--- config.mk ---
export PLATFORM = ihp-sg13g2
export DESIGN_NAME = bcd_ascii_serializer
export DESIGN_NICKNAME = d
export VERILOG_FILES = /design/src/rtl/bcd_ascii_serializer.sv
export SDC_FILE = /design/constraint.sdc
export NUM_CORES = 1
export LEC_CHECK = 0
export ABC_AREA = 1
export BUFFER_PORTS_ARGS = -buffer_cell sg13g2_buf_2
export CAP_MARGIN = 25
export CORE_ASPECT_RATIO = 1.25
export CORE_MARGIN = 20
export CORE_UTILIZATION = 32
export DETAILED_ROUTE_END_ITERATION = 8
export GPL_TIMING_DRIVEN = 1
export PLACE_DENSITY_LB_ADDON = 0.3
export SLEW_MARGIN = 30
export SYNTH_ARGS = -nofsm -noshare
export SYNTH_HDL_FRONTEND = slang
export SYNTH_SLANG_ARGS = --single-unit
--- constraint.sdc ---
create_clock -name iClk -period 1.5 [get_ports iClk]
set_input_delay 0.075 -clock iClk [delete_from_list [all_inputs] [get_ports iClk]]
set_output_delay 0.075 -clock iClk [all_outputs]
set_load 0.05 [all_outputs]
--- src/rtl/bcd_ascii_serializer.sv ---
// bcd_ascii_serializer: validates a sign+3-digit BCD word and streams it as ASCII with optional leading-zero suppression and CR LF
module bcd_ascii_serializer #(
  parameter bit LZ_SUPPRESS = 1'b1,
  parameter bit TERM_CRLF = 1'b1
) (
  input  logic            iClk,
  input  logic            iReset,
  input  logic [3:0][3:0] i_data,
  input  logic            i_valid,
  output logic            o_ready,
  output logic [7:0]      o_byte,
  output logic            o_valid,
  input  logic            i_ready,
  output logic            o_err
);
  typedef enum logic [2:0] {IDLE, SIGN, DIG2, DIG1, DIG0, CR, LF} state_t;
  state_t state_q, state_d;
  logic [3:0] h_q, t_q, u_q;
  logic skip2_q, skip1_q, valid_q, err_q;
  logic [7:0] byte_q, byte_d;
  logic capture, word_ok;
  assign o_ready = state_q == IDLE && !iReset;
  assign o_byte = byte_q;
  assign o_valid = valid_q;
  assign o_err = err_q;
  assign capture = i_valid && o_ready;
  assign word_ok = i_data[3][3:1] == 3'b110 && i_data[2] <= 4'd9 && i_data[1] <= 4'd9 && i_data[0] <= 4'd9;
  // next non-skipped state after the current byte transfers, and the byte it presents
  always_comb begin
    state_d = state_q == SIGN ? (skip1_q ? DIG0 : skip2_q ? DIG1 : DIG2) :
              state_q == DIG2 ? DIG1 :
              state_q == DIG1 ? DIG0 :
              state_q == DIG0 ? (TERM_CRLF ? CR : IDLE) :
              state_q == CR   ? LF : IDLE;
    byte_d = state_d == DIG2 ? {4'h3, h_q} :
             state_d == DIG1 ? {4'h3, t_q} :
             state_d == DIG0 ? {4'h3, u_q} :
             state_d == CR   ? 8'h0D :
             state_d == LF   ? 8'h0A : 8'h00;
  end
  // capture/validate in IDLE, otherwise advance one state per accepted byte
  always_ff @(posedge iClk) begin
    if (iReset) begin
      state_q <= IDLE;
      byte_q <= 8'h00;
      valid_q <= 1'b0;
      err_q <= 1'b0;
    end else begin
      err_q <= capture && !word_ok;
      if (capture && word_ok) begin
        state_q <= SIGN;
        h_q <= i_data[2];
        t_q <= i_data[1];
        u_q <= i_data[0];
        skip2_q <= LZ_SUPPRESS && i_data[2] == 4'd0;
        skip1_q <= LZ_SUPPRESS && i_data[2] == 4'd0 && i_data[1] == 4'd0;
        byte_q <= i_data[3][0] ? 8'h2D : 8'h2B;
        valid_q <= 1'b1;
      end else if (valid_q && i_ready) begin
        state_q <= state_d;
        byte_q <= byte_d;
        valid_q <= state_d != IDLE;
      end
    end
  end
endmodule

==> results of run 1 <==
==> per-layer routing <==
layer / vias up / GRT usage (%) / part of all wire [%]
Metal2: 469 / 9.08 / 51
Metal4: 0 / 0 / 1.6
Metal3: 15 / 6.85 / 48
Metal5: - / 0 / 0
Metal1: 634 / - / -
==> Yosys cell counts, types with 2 or more instances <==
master    instances  area (sq um)
nor2_1           26           189
o21ai_1          12           109
a21oi_1           7          63.5
nand2_2           3          32.7
nand3_1          11          99.8
nor2b_1           8          72.6
nor3_1            5          45.4
dfrbpq_1         25          1220
nor2_2            2          21.8
nand2_1          20           145
mux2_1            9           163
nand4_1           4          43.5
inv_1            15          81.6
buf_1             2          14.5
buf_4             2          29.0
==> through the flow <==
stage | hold slack, ns | area [sq um]
global route | 0.0453 | 2930
CTS | 0.0434 | 2930
detailed placement | 0.254 | 2840
floorplan | 0.128 | 2600
global placement | 0.248 | 2840
finish | 0.0537 | 2930
==> critical path: cells and delay by family (launching register included) <==
| kind | cells | cell delay, ns |
|---|---|---|
| AND/OR/NAND/NOR | 4 | 0.47 |
| buffers and inverters | 2 | 0.31 |
| flip-flops | 1 | 0.24 |
| multiplexers | 1 | 0.15 |
==> worst min-delay path by stage <==
stage / endpoint / from / depth (start not counted)
2_1_floorplan: o_byte[5] / iReset / 1
3_3_place_gp: t_q[0] / i_data[4] / 3
3_5_place_dp: t_q[0] / i_data[4] / 3
4_1_cts: t_q[0] / i_data[4] / 3
5_1_grt: t_q[0] / i_data[4] / 3
6_report: t_q[0] / i_data[4] / 3
==> cell type report <==
class | count | area [sq um] | area share [%]
Multi-Input combinational cell | 111 | 1030 | 35.2
Inverter | 16 | 92.5 | 3.16
Sequential cell | 25 | 1220 | 41.8
Timing Repair Buffer | 34 | 298 | 10.2
Tie cell | 27 | 196 | 6.69
Clock inverter | 3 | 16.3 | 0.557
Clock buffer | 5 | 72.6 | 2.48
==> logic make-up (layout without fill, tap and decap cells) <==
kind of cell	count (synthesis)	after routing	share of synthesized area, %
compound gates	20	20	7.66
buf+inv	21	58	6.01
flops	25	25	50.7
mux	9	9	6.76
other cells	2	27	0.601
simple gates	82	82	28.2
==> state kept, by name, indices dropped and copies added (netlist names) <==
register  flops
u_q           4
o_valid       1
o_err         1
t_q           4
skip2_q       1
o_byte        6
h_q           4
skip1_q       1
state_q       3
==> power by group through the flow <==
stage / Combinational (mW) / Sequential (mW) / Clock (mW)
2_1_floorplan: 0.0623 / 0.999 / 0
3_3_place_gp: 0.0997 / 1.00 / 0
3_5_place_dp: 0.101 / 1.00 / 0
4_1_cts: 0.101 / 0.988 / 0.285
5_1_grt: 0.113 / 0.991 / 0.303
6_report: 0.101 / 0.988 / 0.270
==> results_dict.tcl, run 1 <==
set metrics [dict create \
    status "completed" \
    sw_frac_of_total_pct 15.7 \
    clk_pin_slew_worst_paths_ns 0.05 \
    final_nets 240 \
    die_w_um 118 \
    relSlewSlack_pct 89.1 \
    worst_path_most_repeated_cell "buf_1" \
    via_per_inst 5.06 \
    cts_resized 0 \
    p_switching_mw 0.213 \
    grt_usage_pct 3.92 \
    leakagePower_nw 263 \
    fillers 457 \
    dieArea_sq_um 16100 \
    synth_area_sq_um 2410 \
    ys_seq_area_share_pct 50.7 \
    required_ns 1.57 \
    core_area_sq_um 7010 \
    setup_viol 0 \
    synth_ff_type "dfrbpq_1" \
    place_ws_ns 0.235 \
    grt-ovfl-total 0 \
    path_class "flop to flop" \
    drv_cap 0 \
    finalPower_mw 1.36 \
    pwr-share-comb_pct 7.4 \
    grt_pass1_vias 1181 \
    fin_crit_sh_pct 86.0 \
    n_tap_cell 0 \
    ctsHoldBuffers 0 \
    finalHoldViolCount 0 \
    io_buffers 28 \
    arrival_ns 1.36 \
    drtAntennaViolNets 0 \
    clock-root-buffer "buf_4" \
    worst_setup_path_start_kind "flop" \
    period_needed_ns 1.29 \
    max_freq_mhz 775 \
    hold_class "input pin to flop" \
    layout_common_cells "28 x buf_2, 26 x nor2_1, 25 x dfrbpq_1, 25 x tiehi, 20 x nand2_1" \
    grt_pass1_wl_um 6930 \
    seqPwrFrac_pct 72.7 \
    crit_path_top_delay_cell "dfrbpq_1" \
    cts_max_path_buffers 2 \
    regToRegStartpoint "state_q[0]" \
    antenna_found_initial 0 \
    drive_gt1_share_pct 18.1 \
    cts_tree "built" \
    intPower_mw 1.15 \
    wl_metal4_um 72 \
    routabilityCongestion 0.531 \
    syn_inst 159 \
    grt_max_degree 9 \
    hpwlAfterDp_um 3750 \
    wl_per_cell_um 20.1 \
    yosysUniqueCellTypes 23 \
    metal2Wirelength_um 2250 \
    worstSetupStartpoint "state_q[0]" \
    clock_skew_ns 0.00499 \
    die_h_um 137 \
    syn_to_final_growth_pct 21.3 \
    crit_chain "nor2_2 -> nand2_2 -> nor2b_2 -> nand3_1 -> buf_1 -> buf_1 -> mux2_1" \
    wl_metal3_um 2120 \
    clk_latency_ns 0.19 \
    r2r_slack_ns 0.21 \
    postSynthAreaPerCell_sq_um 15.2 \
    crit_path_end_kind "flop" \
    num_rows 24 \
    drv_fanout 0 \
    rr_endpoint "u_q[0]" \
    ios 31 \
    clock_power_share_pct 19.8 \
    layout_commonest_cell "buf_2" \
    rsz0062_at_grt "false" \
    ys.warnings.count 1 \
    worst_slew_pin_slew_ns 0.275 \
    slew_violations 0 \
    routed_wirelength_um 4430 \
    h-tree-depth 2 \
    cts_buffers 5 \
    first_pass_iters 4 \
    post-route-util_pct 41.8 \
    clock-sinks 25 \
    start_util_pct 34.4 \
    drcViolationCount 0 \
    path_max_fanout 7 \
    cpPeakStageDelay_ns 0.24 \
    antennaDiodeCount 0 \
    drtIter0Drc 44 \
    dp_cells 213 \
    fin_ws_ns 0.210 \
    vias 1118 \
    crit_end "u_q[0]" \
    layoutNonFillerInstCount 221 \
    vdd_drop_max_v 0.00420 \
    reg2reg_depth 7 \
    ys_ff_latch 25 \
    post-cts-setup-buffers 0 \
    finalSetupTns_ns 0 \
    power_density_nw_per_um2 464 \
]
Note: power is estimated with default switching activity, not from simulation.
==> inputs of run 2 (changes only) <==
- ABC_AREA: 1 -> 0
==> results_dict.tcl, run 2 <==
set metrics [dict create \
    status "completed" \
    layout_common_cells "29 x buf_2, 25 x dfrbpq_1, 25 x tiehi" \
    multi_input_area_sq_um 1030 \
    rsz0062_at_grt "false" \
    syn_inst 137 \
    drcViolationCount 0 \
    path_class "flop to flop" \
    dieArea_sq_um 16200 \
    wl_metal4_um 28 \
    finalHoldViolCount 0 \
    synth_area_sq_um 2420 \
    drv_cap 0 \
    wl_per_cell_um 22.9 \
    grt-ovfl-total 0 \
    wl_metal3_um 1980 \
    grt_max_degree 9 \
    regArea_sq_um 1220 \
    antennaDiodeCount 0 \
    vias 1075 \
    finalPower_mw 1.37 \
    worst_setup_path_start_kind "flop" \
    antenna_found_initial 0 \
    first_pass_iters 4 \
    clk_latency_ns 0.20 \
    h-tree-depth 2 \
    p_switching_mw 0.225 \
    cts_tree "built" \
    post-cts-setup-buffers 0 \
    cp.depth 5 \
    fin_crit_sh_pct 88.2 \
    cts_max_path_buffers 2 \
    power_density_nw_per_um2 473 \
    min-delay-start "i_valid" \
    path_max_fanout 7 \
    cts_resized 0 \
    n_tap_cell 0 \
    crit_path_top_delay_cell "or3_1" \
    yosysMostFrequentCell "dfrbpq_1" \
    intPower_mw 1.15 \
    slew_violations 0 \
    crit_path_end_kind "flop" \
    whs_ns 0.0505 \
    ctsHoldBuffers 0 \
    routabilityCongestion 0.485 \
    synth_mux_area_share_pct 11.2 \
    hold_end "o_err" \
    synthSimpleGateAreaFrac_pct 19.8 \
    fin_ws_ns 0.176 \
    pwr-share-comb_pct 7.2 \
    finalSetupTns_ns 0 \
    netlist_top_cells_count "25 x dfrbpq_1, 15 x mux2_1, 10 x a21oi_1" \
    clock_skew_ns 0.00383 \
    start_util_pct 33.2 \
    hold_class "input pin to flop" \
    ios 31 \
    drtAntennaViolNets 0 \
    drtIter0Drc 28 \
    setup_viol 0 \
    ys_ff_latch 25 \
    io_buffers 28 \
    hpwlAfterDp_um 3760 \
    period_needed_ns 1.32 \
    crit_buf_inv 1 \
    crit_family "simple AND/OR/NAND/NOR gates" \
    synth_xor_area_share_pct 0 \
    arrival_ns 1.40 \
    die_w_um 118 \
    ys_seq_area_share_pct 50.5 \
    sw_frac_of_total_pct 16.4 \
    clk_pin_slew_worst_paths_ns 0.05 \
    fillers 484 \
    regToRegStartpoint "state_q[1]" \
    yosys.area.top_type "dfrbpq_1" \
    leakagePower_nw 281 \
    die_h_um 137 \
    clock_power_share_pct 20.4 \
    synthTopCellsByArea "dfrbpq_1 51%, mux2_1 11%, a21oi_1 3.7%" \
    drive_gt1_share_pct 18.7 \
    metal2Wirelength_um 2540 \
    vdd_drop_max_v 0.00265 \
    reg2reg_depth 5 \
    largest_register_ff_count 6 \
    required_ns 1.58 \
    yosysTopAreaCellShare_pct 50.5 \
    drv_fanout 0 \
    yosysUniqueCellTypes 27 \
    r2r_slack_ns 0.18 \
    worst_slew_pin_slew_ns 0.275 \
    max_freq_mhz 755 \
    ys.warnings.count 1 \
    grt_pass1_vias 1167 \
    routed_wirelength_um 4540 \
    layout_commonest_cell "buf_2" \
    crit_chain "nor4_2 -> nand2_2 -> or3_1 -> buf_1 -> mux2_1" \
    place_ws_ns 0.172 \
    whs_path_depth 3 \
    grt_pass1_wl_um 7250 \
    num_rows 25 \
    cts_buffers 5 \
    syn_to_final_growth_pct 19.8 \
    grt_usage_pct 4.06 \
    seqPwrFrac_pct 72.4 \
    via_per_inst 5.43 \
    post-route-util_pct 39.8 \
    clock-root-buffer "buf_4" \
    rr_endpoint "h_q[2]" \
    synth-compound-area-share_pct 11.4 \
    core_area_sq_um 7300 \
    postSynthAreaPerCell_sq_um 17.7 \
    final_nets 217 \
    synth_ff_type "dfrbpq_1" \
    relSlewSlack_pct 89.0 \
    clock-sinks 25 \
    synth_comb_area_leader "simple AND/OR/NAND/NOR gates" \
    cpPeakStageDelay_ns 0.26 \
]
## run 2: how the worst max path moves through the flow
stage                from        end  slack, ns
3_5_place_dp   state_q[1]     h_q[2]       0.17
5_1_grt        state_q[1]     t_q[1]       0.08
2_1_floorplan  state_q[0]  o_byte[1]       0.04
6_report       state_q[1]     h_q[2]       0.18
3_3_place_gp   state_q[1]     t_q[1]       0.20
4_1_cts        state_q[1]     h_q[2]       0.15
## run 2: layer usage
metal	up-vias	GRT usage, %	part of all wire, %
Metal1	603	-	-
Metal2	462	10.2	56
Metal3	10	6.50	44
Metal4	0	0	0.62
Metal5	-	0	0
## run 2: cell type report
type	count	area share (%)
repair buffers	38	11.3
clock buffers	5	2.50
clock inverters	3	0.563
flip-flops and latches	25	42.2
multi-input cells	93	35.4
inverters	7	1.31
tie cells	27	6.75
## run 2: kinds of logic (layout without fill, tap and decap cells)
group / count (synthesis) / count (layout)
multiplexers: 15 / 15
AO/OA/AOI/OAI: 26 / 26
flip-flops: 25 / 25
other: 2 / 27
buffers and inverters: 17 / 53
AND/OR/NAND/NOR: 52 / 52
## run 2: worst min-delay path, stage by stage
cell     delay [ns]
buf_2          0.06
nand2_2        0.04
nor2_1         0.04
## run 2: metrics by stage
step / cells / instance area, sq um
2_1_floorplan: 162 / 2610
3_3_place_gp: 190 / 2810
3_5_place_dp: 190 / 2810
4_1_cts: 198 / 2900
5_1_grt: 198 / 2900
6_report: 198 / 2900
## run 2: power by group through the flow
stage	clock network, mW	registers (mW)	logic [mW]
after global placement	0	1.01	0.0965
final	0.280	0.994	0.0986
after detailed placement	0	1.01	0.0977
after global routing	0.308	0.998	0.110
after floorplan	0	1.00	0.0623
after CTS	0.285	0.995	0.0980
==> inputs of run 3 (changes only) <==
- clock period: 1.5 -> 1.4 ns (I/O delays scaled with it)
==> results_dict.tcl, run 3 (synthesized netlist as in run 2, its figures left out) <==
set metrics [dict create \
    period_needed_ns 1.29 \
    layout_common_cells "29 x buf_2, 25 x dfrbpq_1, 25 x tiehi" \
    largest_register_ff_count 6 \
    ctsHoldBuffers 0 \
    max_freq_mhz 774 \
    path_max_fanout 6 \
    hpwlAfterDp_um 3780 \
    rsz0062_at_grt "false" \
    worst_slew_pin_slew_ns 0.217 \
    leakagePower_nw 282 \
    rr_endpoint "skip2_q" \
    drv_cap 0 \
    worst_setup_path_start_kind "flop" \
    routed_wirelength_um 4450 \
    status "completed" \
    cts_max_path_buffers 2 \
    drcViolationCount 0 \
    antennaDiodeCount 0 \
    crit_path_end_kind "flop" \
    antenna_found_initial 0 \
    n_tap_cell 0 \
    die_w_um 118 \
    first_pass_iters 4 \
    die_h_um 137 \
    arrival_ns 1.37 \
    vdd_drop_max_v 0.00269 \
    whs_path_depth 2 \
    grt_pass1_vias 1170 \
    r2r_slack_ns 0.11 \
    finalPower_mw 1.46 \
    start_util_pct 33.2 \
    ios 31 \
    min-delay-start "iReset" \
    io_buffers 28 \
    slew_violations 0 \
    post-cts-setup-buffers 0 \
    core_area_sq_um 7300 \
    drive_gt1_share_pct 18.7 \
    cts_tree "built" \
    clock-sinks 25 \
    layout_commonest_cell "buf_2" \
    finalHoldViolCount 0 \
    hold_end "state_q[1]" \
    power_density_nw_per_um2 502 \
    via_per_inst 5.35 \
    hold_class "input pin to flop" \
    reg2reg_depth 5 \
    grt_pass1_wl_um 7200 \
    relSlewSlack_pct 91.4 \
    fillers 482 \
    cts_buffers 5 \
    required_ns 1.48 \
    pwr-share-comb_pct 7.2 \
    regToRegStartpoint "state_q[1]" \
    fin_crit_sh_pct 92.3 \
    clk_latency_ns 0.19 \
    grt-ovfl-total 0 \
    num_rows 25 \
    grt_usage_pct 4.08 \
    wl_per_cell_um 22.5 \
    drtAntennaViolNets 0 \
    whs_ns 0.0548 \
    intPower_mw 1.23 \
    final_nets 217 \
    dp_cells 190 \
    vias 1060 \
    drv_fanout 0 \
    grt_max_degree 9 \
    finalSetupTns_ns 0 \
    p_switching_mw 0.228 \
    clk_pin_slew_worst_paths_ns 0.04 \
    setup_viol 0 \
    routabilityCongestion 0.481 \
    cts_resized 0 \
    layoutNonFillerInstCount 198 \
    drtIter0Drc 27 \
    clock_power_share_pct 19.7 \
    h-tree-depth 2 \
    path_class "flop to flop" \
    clock-root-buffer "buf_4" \
    sw_frac_of_total_pct 15.6 \
    dieArea_sq_um 16200 \
    clock_skew_ns 0.00396 \
    seqPwrFrac_pct 73.1 \
    syn_to_final_growth_pct 19.8 \
]
==> run 3: cell counts in the layout (fill, tap and decap cells not counted) <==
No cell type changed its count.
==> run 3: stage by stage <==
step	worst slack (ns)	utilization, %	instance area [sq um]
2_1_floorplan	0.00626	-	2610
6_report	0.107	39.8	2900
5_1_grt	0.00820	39.8	2900
3_5_place_dp	0.120	38.5	2810
4_1_cts	0.102	39.8	2900
3_3_place_gp	0.157	38.5	2810
==> run 3: layout make-up <==
cell class | instances | area, sq um | share of cell area, %
Clock buffer | 5 | 72.6 | 2.50
Clock inverter | 3 | 16.3 | 0.563
Sequential cell | 25 | 1220 | 42.2
Timing Repair Buffer | 38 | 328 | 11.3
Multi-Input combinational cell | 93 | 1030 | 35.4
Tie cell | 27 | 196 | 6.75
Inverter | 7 | 38.1 | 1.31
==> run 3: power groups by stage <==
stage,clock network (mW),logic [mW],registers [mW]
after global placement,0,0.104,1.08
after floorplan,0,0.0670,1.07
final,0.287,0.105,1.06
after global routing,0.325,0.117,1.07
after CTS,0.300,0.105,1.07
after detailed placement,0,0.104,1.08
==> run 3: worst max path at each step <==
stage / slack [ns] / startpoint / endpoint / depth (start not counted)
final: 0.11 / state_q[1] / skip2_q / 5
after global placement: 0.16 / state_q[1] / t_q[1] / 5
after global routing: 0.008 / state_q[1] / skip1_q / 6
after CTS: 0.10 / state_q[1] / skip2_q / 5
after detailed placement: 0.12 / state_q[1] / skip2_q / 5
after floorplan: 0.006 / state_q[0] / skip2_q / 6
==> run 3: layer usage <==
layer	GRT usage (%)	routed length, um	vias up
Metal1	-	-	605
Metal5	0	0	-
Metal3	6.28	1850	19
Metal4	0.433	189	0
Metal2	10.1	2410	436
==> run 3: critical path: stages (launching register included) <==
cell      delay, ns
dfrbpq_1       0.23
nor4_2         0.25
nand2_2        0.11
nor3_2         0.20
buf_1          0.20
mux2_1         0.19
